### src/rtl/rca_seq_addsub.sv
// ---------------------------------------------------------------------------
// rca_seq_addsub
//   Multi-cycle add/subtract sequencer. Wide operands are pushed through a
//   single 8-bit ripple-carry byte adder, one byte per clock, LSB first. The
//   carry is chained between bytes. The final result and flags are latched
//   and held until the next accepted request.
//
// Parameters
//   NBYTES    operand width in bytes (W = 8*NBYTES), legal range 2..16
//
// Ports
//   clk       in   1   system clock, rising edge
//   rst       in   1   asynchronous, active-high reset
//   start     in   1   request; accepted only while ready = 1
//   op        in   1   0 = A+B, 1 = A-B; sampled with start
//   A         in   W   operand A; sampled with start
//   B         in   W   operand B; sampled with start
//   ready     out  1   a new start can be accepted (state != RUN)
//   done      out  1   one-cycle pulse; result and flags are valid
//   result    out  W   A+B or A-B, modulo 2^W
//   cout      out  1   carry out of the MSB (sub: 1 = no borrow)
//   overflow  out  1   signed overflow (carry into MSB XOR carry out)
//   zero      out  1   result == 0
// ---------------------------------------------------------------------------
module rca_seq_addsub #(
  parameter int NBYTES = 4
) (
  input  logic                  clk,
  input  logic                  rst,
  input  logic                  start,
  input  logic                  op,
  input  logic [8*NBYTES-1:0]   A,
  input  logic [8*NBYTES-1:0]   B,
  output logic                  ready,
  output logic                  done,
  output logic [8*NBYTES-1:0]   result,
  output logic                  cout,
  output logic                  overflow,
  output logic                  zero
);

  localparam int W  = 8 * NBYTES;
  localparam int IW = (NBYTES > 1) ? $clog2(NBYTES) : 1;
  localparam logic [IW-1:0] LAST_IDX = IW'(NBYTES - 1);

  typedef enum logic [1:0] {
    S_IDLE = 2'd0,
    S_RUN  = 2'd1,
    S_DONE = 2'd2
  } state_t;

  state_t          state_q;
  logic [IW-1:0]   idx_q;
  logic            carry_q;
  logic            op_q;
  logic [W-1:0]    a_q;
  logic [W-1:0]    b_q;
  logic [W-1:0]    result_q;
  logic            ready_q;
  logic            done_q;
  logic            cout_q;
  logic            overflow_q;
  logic            zero_q;

  // Byte-datapath signals computed from the current byte index.
  logic [IW+2:0]   bit_base_s;
  logic [7:0]      a_byte_s;
  logic [7:0]      b_byte_s;
  logic [7:0]      bx_byte_s;
  logic [8:0]      sum_s;
  logic            msb_cin_s;
  logic [W-1:0]    result_d;
  logic            zero_d;

  // Byte adder: selects the active operand bytes, conditionally inverts B,
  // and forms the 9-bit sum plus the result vector with the new byte merged in.
  always_comb begin
    bit_base_s = {idx_q, 3'b000};
    a_byte_s   = a_q[bit_base_s +: 8];
    b_byte_s   = b_q[bit_base_s +: 8];
    if (op_q) begin
      bx_byte_s = ~b_byte_s;
    end else begin
      bx_byte_s = b_byte_s;
    end
    sum_s = {1'b0, a_byte_s} + {1'b0, bx_byte_s} + {8'd0, carry_q};
    // Carry into bit 7 of this byte is recovered from the sum bit: s = a ^ b ^ cin.
    msb_cin_s = a_byte_s[7] ^ bx_byte_s[7] ^ sum_s[7];
    result_d  = result_q;
    result_d[bit_base_s +: 8] = sum_s[7:0];
    // Zero must include the byte being written on this edge.
    zero_d = (result_d == {W{1'b0}});
  end

  // Sequencer FSM with registered status and result outputs.
  always_ff @(posedge clk or posedge rst) begin
    if (rst) begin
      state_q    <= S_IDLE;
      idx_q      <= '0;
      carry_q    <= 1'b0;
      op_q       <= 1'b0;
      a_q        <= '0;
      b_q        <= '0;
      result_q   <= '0;
      ready_q    <= 1'b1;
      done_q     <= 1'b0;
      cout_q     <= 1'b0;
      overflow_q <= 1'b0;
      zero_q     <= 1'b0;
    end else begin
      case (state_q)
        S_IDLE, S_DONE: begin
          if (start) begin
            a_q        <= A;
            b_q        <= B;
            op_q       <= op;
            // Subtraction is A + ~B + 1: the +1 enters as the initial carry.
            carry_q    <= op;
            idx_q      <= '0;
            result_q   <= '0;
            cout_q     <= 1'b0;
            overflow_q <= 1'b0;
            zero_q     <= 1'b0;
            state_q    <= S_RUN;
            ready_q    <= 1'b0;
            done_q     <= 1'b0;
          end else begin
            state_q    <= S_IDLE;
            ready_q    <= 1'b1;
            done_q     <= 1'b0;
          end
        end
        S_RUN: begin
          result_q <= result_d;
          carry_q  <= sum_s[8];
          if (idx_q == LAST_IDX) begin
            idx_q      <= '0;
            cout_q     <= sum_s[8];
            overflow_q <= msb_cin_s ^ sum_s[8];
            zero_q     <= zero_d;
            state_q    <= S_DONE;
            ready_q    <= 1'b1;
            done_q     <= 1'b1;
          end else begin
            idx_q      <= idx_q + {{(IW-1){1'b0}}, 1'b1};
            state_q    <= S_RUN;
            ready_q    <= 1'b0;
            done_q     <= 1'b0;
          end
        end
        default: begin
          state_q <= S_IDLE;
          idx_q   <= '0;
          ready_q <= 1'b1;
          done_q  <= 1'b0;
        end
      endcase
    end
  end

  assign ready    = ready_q;
  assign done     = done_q;
  assign result   = result_q;
  assign cout     = cout_q;
  assign overflow = overflow_q;
  assign zero     = zero_q;

endmodule

### config.mk
export PLATFORM = asap7
export DESIGN_NAME = rca_seq_addsub
export DESIGN_NICKNAME = d
export VERILOG_FILES = /design/src/rtl/rca_seq_addsub.sv
export SDC_FILE = /design/constraint.sdc
export NUM_CORES = 1
export LEC_CHECK = 0
export BUFFER_PORTS_ARGS = -buffer_cell BUFx4_ASAP7_75t_R
export CELL_PAD_IN_SITES_DETAIL_PLACEMENT = 0
export CELL_PAD_IN_SITES_GLOBAL_PLACEMENT = 1
export CORE_UTILIZATION = 45
export CORNER = WC
export CTS_BUF_LIST = BUFx4_ASAP7_75t_R BUFx8_ASAP7_75t_R
export DETAILED_ROUTE_END_ITERATION = 10
export PLACE_DENSITY_LB_ADDON = 0.1
export SYNTH_ARGS = -nofsm -noshare
export SYNTH_HDL_FRONTEND = slang
export SYNTH_SLANG_ARGS = --single-unit
export TNS_END_PERCENT = 100
### constraint.sdc
# times in ps, capacitances in fF
create_clock -name clk -period 2100 [get_ports clk]
set_clock_uncertainty 10 [all_clocks]
set_input_delay 105 -clock clk [delete_from_list [all_inputs] [get_ports clk]]
set_output_delay 105 -clock clk [all_outputs]
set_load 1 [all_outputs]
* Yosys cells after proc, flatten, opt, wreduce, memory -nomap -nowiden *
Index checks and enable logic that the tools add are counted.

word-level totals
  input bits = 68
  output and inout port bits = 37
  word-level logic and storage cells = 59
  flip-flop bits (word level) = 107

cells by class
  equal/unequal tests = 5
  shift operators = 4
  bitwise gates (word level) = 4
  $add $sub $neg = 4
  muxes and demuxes = 23
  reduce and logical (&&, ||, !) cells = 7

operator list
  kind                    number
  $pmux 32 s2             1
  $shiftx 32x6->8         2
  $bwmux 32               1
  $logic_not 32->1        1
  $mux 32                 1
  $shift 8x7->32 const A  1
  $shiftx 8x7->32         1
  $pmux 1 s2              5
  $add 8x8->9             1
  $add 9x1->9             1
  $mux 1                  9
  $mux 8                  1
  $not 8->8               1
  $pmux 2 s2              2
  $neg 5->7               1
  $mux 2                  3
  $eq 2x2->1 const B      2
  $ne 2x2->1 const B      2
  $reduce_and 2->1        2
  $reduce_and 3->1        1
  $xor 1x1->1             3
  $add 2x1->2 const B     1
  $eq 2x1->1 const B      1
  $logic_not 2->1         1
  other kinds (2)         2

* Logic depth before layout (Yosys ltp) *
Gate-level depths: netlist (run 1).

  depth in word-level cells = 10
  depth in mapped cells = 21
  depth with buffers taken out = 15

* Worst setup path before layout (run 1) *
Ideal clock, no wire load.

  kind = register to register
  start = reg idx_q[1]
  end = reg zero_q (netlist: zero)
  setup slack = 1081.9 ps
  arrival = 997.2 ps
  cell stages (with the launch flop) = 22
  path buffers = 6
  required time = 2079.0 ps
  period minus slack after synthesis = 1018.1 ps
  path through = DFFASRHQNx1 > BUFx6f > BUFx3 > BUFx3 > BUFx3 > BUFx2 > NAND2x1 > OA211x2 > AO21x1 > XNOR2x2 > FAx1 > INVx1 > FAx1 > XNOR2x2 > OA211x2 > OR4x1 > BUFx6f > OA211x2 > OA21x2 > OA211x2 > OA211x2 > AO31x2

on the way
  word-level cells in the longest chain between the ends = 10

RTL lines
  item                    RTL line  text
  from (decl)             53        logic [IW-1:0] idx_q;
  from (signal assigned)  145       idx_q <= idx_q + {{(IW-1){1'b0}}, 1'b1};
  $shiftx 32x6->8         80        b_byte_s = b_q[bit_base_s +: 8];
  $not 8->8               82        bx_byte_s = ~b_byte_s;
  $mux 8                  81        if (op_q) begin
  $add 8x8->9             86        sum_s = {1'b0, a_byte_s} + {1'b0, bx_byte_s} + {8'd0, carry_q};
  $add 9x1->9             86
  $shiftx 8x7->32         90        result_d[bit_base_s +: 8] = sum_s[7:0];
  $bwmux 32               90
  $logic_not 32->1        92        zero_d = (result_d == {W{1'b0}});
  $mux 1                  136       if (idx_q == LAST_IDX) begin
  $pmux 1 s2              111       case (state_q)
  to (signal assigned)    140       zero_q <= zero_d;
  to (decl)               63        logic zero_q;

Several ways; a longest one is shown, not always the timed one. The select of a mux whose other input is x is not followed.
A chain may end at the register's enable or synchronous reset.

* Worst setup path in the final report (run 1) *
Ends and elaborated chain as after synthesis.

==> metrics, run 1 <==
status=completed; area leader, netlist=DFFASRHQNx1; Final #Nets=912; post-CTS resize count=0; largest net degree at the start of global routing=77; Hold Crit Start=B[25]; slowest CP cell=BUFx2; post-route setup TNS=0 ps; Crit Path Max Fanout=34; Final Max Slew Viols=0; post-cts hold buffer count=0; share of cells above drive strength 1=37.8%; I/O pin count=105; RR Endpoint=zero; ANT nets after route=0; gr usage total=8.75%; most frequent cells in the layout=BUFx4 (114), DFFASRHQNx1 (106), TIEHIx1 (106), NAND2x1 (95), OA21x2 (74); via count=6,650; crit-path cells=BUFx2, INVx2, BUFx2, OAI21x1, AO21x1, FAx1, XNOR2x2, OA211x2, OR4x1, OA211x2, OA21x2, OA211x2, OA211x2, AO31x2; Tightest Pin Transition=290 ps; width of the die=16.7 um; post-synthesis cell count=roughly 660; clk sinks=about 110; FF-to-FF setup slack=around 1100 ps; RSZ-0062 raised after global routing=false; sequential area share after synthesis=41.6%; synthesized flop and latch total=between 100 and 150; Final Hold Fails=0; critical path type=reg2reg; minimum clock period=1031 ps; ranking of synthesized cells by area=DFFASRHQNx1 (42%), NAND2x1 (8.6%), OA21x2 (7.8%); DR vias/cell=6.98; Crit path required time=between 2000 and 2500 ps; setup bufs post-CTS=0; drt first pass iters=4; diodes inserted=0; Max-cap violations=0; FMAX=970 MHz; Synth top area share=41.6%; ys async rst share=100%; # port buffers=about 100; Num CTS Buffers=9; DRT Wirelength=2.00 mm; worst r2r src=idx_q[1]; hold depth=2; Starting Density=a little under half; Die ar.=277 um2; Congestion Overflow GR=0; # DRC=0; die extent in y=16.7 um; top_reg_cell synth=DFFASRHQNx1; final setup violating endpoints=0; CP arrival=1124 ps; Mapped Area=96.6 um2; CTS root buffer=BUFx4; Layout area overhead=17.6%; Avg Inst Size Synth=0.147 um2; vias in the first global route=6,270; Avg WL per Cell=2.10 um; Reg2Reg Depth=14; Tcrit/Tclk final=between 40 and 50%; first-pass GRT wire length=between 3 and 4 mm; Skew-Pair Late Insertion Delay=100 ps; commonest non-fill, non-tap cell in the layout=BUFx4; core area=209 um2; row count=53; Relative slew margins=9.39%; largest stage delay on the critical path=126 ps; WHS Endpoint=b_q[25]; clock buffer depth=2; Critical Path Start Type=flop; Yosys warning total=1; CTS tree=built; DR iter-0 viols=124; DP HPWL=1.55 mm; H-tree Lvls=3; clock slew at reported path FFs=49 ps; Synth cell types=45; Worst Hold Class=in2reg; Final GP Congestion=roughly 0.63; critical path's most frequent cell=OA211x2; crit end category=flop
-- worst max-delay path, delay by kind of cell, from the launching register on --
kind | cells | cell delay, ps
xor+xnor | 1 | 71
fa+ha+maj | 1 | 64
simple gates | 1 | 97
buf+inv | 3 | 286
compound gates | 8 | 389
flops | 1 | 99
-- metal layers --
layer  up-vias  global-route usage [%]  wire [um]
M3         348                    18.3       1020
M6           0                       0          0
M1        2531                       -          -
M7           -                       0          0
M4          74                    2.38        143
M2        3697                    19.6        758
M5           0                    2.45         73
-- metrics by stage --
step                instances  hold slack, ps  setup WS (ps)  instance area, um2  utilization (%)
floorplan                 762            70.1           1082                 101                -
global placement          937            74.0           1084                 112             53.7
detailed placement        937            74.2           1069                 112             53.7
CTS                       953            28.5           1068                 114             54.5
global route              953            23.3           1032                 114             54.5
finish                    953            31.3           1069                 114             54.5
-- how the worst max path moves through the flow --
stage               startpoint  endpoint  slack [ps]  cells past startpoint
floorplan             idx_q[1]      zero        1082                     21
global placement      idx_q[1]      zero        1084                     14
detailed placement    idx_q[1]      zero        1069                     14
CTS                   idx_q[1]      zero        1068                     14
global route          idx_q[1]      zero        1032                     14
finish                idx_q[1]      zero        1069                     14
-- registers in the layout (all words and copies together), names as in the netlist, 2 cells and up --
name,flops
a_q,32
b_q,32
idx_q,2
result,32
-- cell usage after synthesis, types with 2 or more instances --
master	instances
AND5x1	3
AO211x2	16
DFFASRHQNx1	106
OR3x1	4
AOI22x1	3
AND2x2	29
FAx1	2
INVx1	66
OA21x2	74
AO22x1	8
BUFx3	6
XNOR2x1	3
AO32x1	6
OR2x2	12
OAI21x1	7
AND3x1	19
AO21x1	27
XNOR2x2	13
AND2x4	2
AOI211x1	12
AND4x1	4
AO221x1	4
NAND2x1	95
AO31x2	2
OR4x1	4
AO21x2	2
OAI22x1	32
NAND3x1	2
BUFx6f	4
BUFx2	33
OA211x2	27
NOR2x1	13
OA22x2	5
-- cell families after synthesis --
| family | count (synthesis) | synth area share (%) |
|---|---|---|
| AO/OA/AOI/OAI | 229 | 30.2 |
| XOR/XNOR | 17 | 2.87 |
| adder cells (fa/ha/maj) | 3 | 0.558 |
| buffers and inverters | 112 | 7.03 |
| flip-flops | 106 | 41.6 |
| other | 1 | 0.0453 |
| AND/OR/NAND/NOR | 189 | 17.7 |
-- final cells by class --
type,count,area [um2]
clock buffer,11,1.20
multi-input combinational,438,49.6
timing repair buffer,113,11.4
clock inverter,5,0.467
inverter,68,3.06
sequential,106,40.2
tie,106,4.64
fill,1140,95.0
tap,106,3.09
Power of run 1 is not shown: default switching activity piles up to over one toggle a cycle in this logic, so the estimate is an artifact.
==> run 2, diff against run 1 <==
CORE_UTILIZATION = 44   (was 45)
clock period = 840 ps   (was 2100 ps; I/O delays follow)
==> metrics, run 2 (synthesized netlist as in run 1, its figures left out) <==
status=finished with violations; failing checks=negative setup slack; I/O pin count=105 (unchanged); diodes inserted=0 (unchanged); CTS root buffer=BUFx4; largest net degree at the start of global routing=75 (-2.6%); first-pass GRT wire length=3.44 mm (+8.4%); Final Max Slew Viols=0 (unchanged); Congestion Overflow GR=0 (unchanged); area of the multi-input gates=49.6 um2 (unchanged); die extent in y=16.8 um (+1.0%); WL M4=148 um (+3.5%); commonest non-fill, non-tap cell in the layout=BUFx2; DRT Wirelength=2.14 mm (+7.0%); CP arrival=945 ps (-179 ps); final setup violating endpoints=1 (+1); DP Cell Count=959 (+2.3%); Relative slew margins=13.9% (+4.5 points); Num CTS Buffers=9 (unchanged); crit end category=flop; # DRC=0 (unchanged); minimum clock period=859 ps (-172 ps); Tightest Pin Transition=275 ps (-14.5 ps); Die ar.=283 um2 (+2.0%); slowest CP cell=DFFASRHQNx1; Worst Hold Class=in2async; H-tree Lvls=3 (unchanged); Hold WS=1.38 ps (-29.9 ps); Skew-Pair Late Insertion Delay=100 ps (about the same); Final #Nets=1,068 (+17%); clock slew at reported path FFs=46 ps (-3 ps); crit-path cells=BUFx6f, OR2x2, OAI21x1, AO21x1, XNOR2x2, FAx1, INVx1, FAx1, XNOR2x2, OA211x2, OR4x1, OA211x2, OA21x2, OA211x2, OA211x2, AO31x2; Crit path max-delay family=compound AO/OA/AOI/OAI gates; clk sinks=106 (unchanged); gr usage total=9.34% (+0.59 points); FF-to-FF setup slack=-19 ps (-1088 ps); critical path's most frequent cell=OA211x2; DR iter-0 viols=227 (+83%); vias in the first global route=7,108 (+13%); share of cells above drive strength 1=47.5% (+9.7 points); critical path type=reg2reg; CTS tree=built; Final Hold Fails=0 (unchanged); row count=54 (+1.9%); CP bufs+invs=2 (-1); # port buffers=104 (unchanged); Layout area overhead=29.6%; ANT nets after route=0 (unchanged); Max-cap violations=0 (unchanged); final standard cell count with taps included and fillers excluded=1,111 (+17%); M3 WL=1.14 mm (+11%); Setup WS post-layout=-18.7 ps (-1088 ps); Critical Path Start Type=flop; register area=40.2 um2 (unchanged); Starting Density=44.9% (-1.4 points); clock buffer depth=2 (unchanged); Reg2Reg Depth=16 (+2); Crit path required time=927 ps (-1267 ps); RR Endpoint=zero; worst r2r src=idx_q[1]; width of the die=16.8 um (+1.0%); M2 wire length=794 um (+4.7%); drt first pass iters=4 (unchanged); Tcrit/Tclk final=102% (+53 points); core area=215 um2 (+3.0%); most frequent cells in the layout=BUFx2 (157), BUFx4 (115), DFFASRHQNx1 (106), TIEHIx1 (106), NAND2x1 (95); largest stage delay on the critical path=106 ps (-21 ps); FMAX=1160 MHz (+20%); post-route setup TNS=-18.7 ps (-18.7 ps); DR vias/cell=6.68 (-4.3%); DP HPWL=1.60 mm (+3.0%); RSZ-0062 raised after global routing=true; via count=7,419 (+12%); FILL cells=1,185 (+3.9%); Avg WL per Cell=1.93 um (-8.2%); Final GP Congestion=0.617 (-2.5%); Crit Path Max Fanout=7 (-79%)
## run 2: how the worst max path moves through the flow
stage / cells past startpoint / to / start
after floorplan: 21 / zero / idx_q[1]
after global placement: 16 / zero / idx_q[1]
after detailed placement: 16 / zero / idx_q[1]
after CTS: 16 / zero / idx_q[1]
after global routing: 16 / zero / idx_q[1]
final: 16 / zero / idx_q[1]
## run 2: through the flow
stage	area [um2]	utilization (%)	worst slack (ps)
6_report	125	58.2	-18.7
5_1_grt	125	58.2	-45.1
4_1_cts	125	58.2	-28.6
3_5_place_dp	114	52.9	-27.9
3_3_place_gp	114	52.9	-22.2
2_1_floorplan	102	-	-119
## run 2: metal layers
metal	track usage [%]	share of wire, %	up-vias
M7	0	0	-
M6	0	0	0
M5	2.36	2.9	0
M4	2.45	6.9	67
M3	20.4	53	332
M2	20.0	37	4176
M1	-	-	2844
## run 2: worst reg2reg max path, stage by stage (launching register included)
cell and delay [ps]:
DFFASRHQNx1 106, BUFx6f 41, OR2x2 39, OAI21x1 12
AO21x1 34, XNOR2x2 57, FAx1 32, INVx1 33
FAx1 63, XNOR2x2 71, OA211x2 53, OR4x1 81
OA211x2 59, OA21x2 37, OA211x2 48, OA211x2 56
AO31x2 29
## run 2: area by class of cell
cell class                 instances  area share, %
clock buffer                      12           1.04
clock inverter                     4          0.256
inverter                          68           2.45
multi-input combinational        438           39.6
sequential                       106           32.1
tap                              108           2.52
tie                              106           3.70
timing repair buffer             269           18.3
## run 2: repair_timing
action                     in CTS  in global routing
hold buffers                  131                  1
setup buffers                   3                  1
pin swaps                       7                  2
hold endpoints to repair      123                  1
resized for setup               0                  0
setup endpoints to repair       2                  7
Power of run 2 is left out for the same reason.
==> run 3, diff against run 2 <==
CTS_CLUSTER_DIAMETER = 5   (was default)
RECOVER_POWER = 50   (was default)
==> metrics, run 3 (synthesized netlist as in run 1, its figures left out) <==
status=finished with violations; failing checks=max-capacitance violations, max-slew violations, negative setup slack; Core Util, Final=58.2% (about the same); vias in the first global route=7,108 (unchanged); Worst Hold Class=in2reg; Tcrit/Tclk final=102% (about the same); CTS tree=built; Crit Path Max Fanout=7 (unchanged); post-CTS resize count=0 (unchanged); # port buffers=104 (unchanged); Relative slew margins=-174% (-190 points); DR vias/cell=6.68 (about the same); Layout area overhead=29.5% (about the same); drt first pass iters=4 (unchanged); CP arrival=945 ps (about the same); ANT nets after route=0 (unchanged); Crit path required time=927 ps (about the same); diodes inserted=0 (unchanged); Congestion Overflow GR=0 (unchanged); Die ar.=283 um2 (unchanged); largest net degree at the start of global routing=75 (unchanged); Setup WS post-layout=-18.6 ps (+0.0968 ps); Final Hold Fails=0 (unchanged); area of the multi-input gates=49.6 um2 (unchanged); core area=215 um2 (unchanged); Starting Density=44.9% (unchanged); FMAX=1160 MHz (about the same); CTS root buffer=BUFx4; H-tree Lvls=3 (unchanged); crit end category=flop; share of cells above drive strength 1=47.4% (-0.10 points); I/O pin count=105 (unchanged); critical path type=reg2reg; RSZ-0062 raised after global routing=true; DR iter-0 viols=227 (unchanged); commonest non-fill, non-tap cell in the layout=BUFx2; DP HPWL=1.60 mm (unchanged); Final #Nets=1,068 (unchanged); clock buffer depth=2 (unchanged); # DRC=0 (unchanged); Final GP Congestion=0.617 (unchanged); clock slew at reported path FFs=49 ps (+3 ps); first-pass GRT wire length=3.44 mm (unchanged); Max-cap violations=1 (+1); Critical Path Start Type=flop; register area=40.2 um2 (unchanged); DRT Wirelength=2.14 mm (unchanged); Avg WL per Cell=1.93 um (unchanged); gr usage total=9.34% (unchanged); width of the die=16.8 um (unchanged); Final Max Slew Viols=63 (+63); Tightest Pin Transition=875 ps (+600 ps); final setup violating endpoints=1 (unchanged); row count=54 (unchanged); Num CTS Buffers=9 (unchanged); FILL cells=1,182 (-0.25%); via count=7,420 (+0.013%); Skew-Pair Late Insertion Delay=100 ps (about the same); die extent in y=16.8 um (unchanged); most frequent cells in the layout=BUFx2 (158), BUFx4 (115), DFFASRHQNx1 (106), TIEHIx1 (106), NAND2x1 (95); minimum clock period=859 ps (-0.0968 ps); clk sinks=106 (unchanged)
-- run 3: cell types whose count changed in the layout (fill, tap and decap cells not counted) --
cell	previous run	this run
INVx1	65	66
INVx4	2	1
BUFx2	157	158
BUFx3	4	3
-- run 3: stage by stage --
stage                     hold slack, ps  instance area [um2]  std cells  setup WS [ps]  TNS, ps
after floorplan                     46.8                  102        762           -119     -251
after CTS                           1.58                  125       1109          -28.6    -28.6
after global placement              73.3                  114        959          -22.2    -22.2
after detailed placement            74.3                  114        959          -27.9    -27.9
after global routing                13.9                  125       1111          -45.1    -83.3
final                               20.9                  125       1111          -18.6    -18.6
-- run 3: per-layer routing --
| metal | wire (um) | track usage [%] | part of all wire [%] | vias to the layer above |
|---|---|---|---|---|
| M1 | - | - | - | 2844 |
| M2 | 792 | 20.0 | 37 | 4175 |
| M3 | 1140 | 20.4 | 53 | 334 |
| M4 | 150 | 2.45 | 7.0 | 67 |
| M5 | 62 | 2.36 | 2.9 | 0 |
| M6 | 0 | 0 | 0 | 0 |
| M7 | 0 | 0 | 0 | - |
-- run 3: cell type report --
class,instances,area share [%]
tap,108,2.52
tie,106,3.71
clock inverter,4,0.256
clock buffer,12,1.04
timing repair buffer,269,18.3
sequential,106,32.1
multi-input combinational,438,39.6
inverter,68,2.41
-- run 3: timing repair --
item / 4_1_cts / 5_1_grt
cloned: 0 / 0
pin swaps: 7 / 2
endpoints found under the hold margin: 123 / 1
setup endpoints to repair: 2 / 7
hold buffers: 131 / 1
setup buffers: 3 / 1
-- run 3: path summary, 6_finish.rpt --
kind	to	cells past startpoint	from	slack, ps
setup reg to reg	zero	16	idx_q[1]	-19
setup / recovery	zero	16	idx_q[1]	-19
min in group asynchronous	a_q[22]	3	rst	195
hold / removal	a_q[25]	4	A[25]	21
hold reg to reg	result[18]	1	result[18]	74
max in group asynchronous	b_q[25]	4	rst	211
-- run 3: worst max-delay path: stages (launching register included) --
cell and delay [ps]:
DFFASRHQNx1 106, BUFx6f 41, OR2x2 38, OAI21x1 12, AO21x1 34, XNOR2x2 57
FAx1 32, INVx1 33, FAx1 63, XNOR2x2 71, OA211x2 53, OR4x1 81
OA211x2 58, OA21x2 37, OA211x2 48, OA211x2 56, AO31x2 29
Power of run 3 is left out for the same reason.
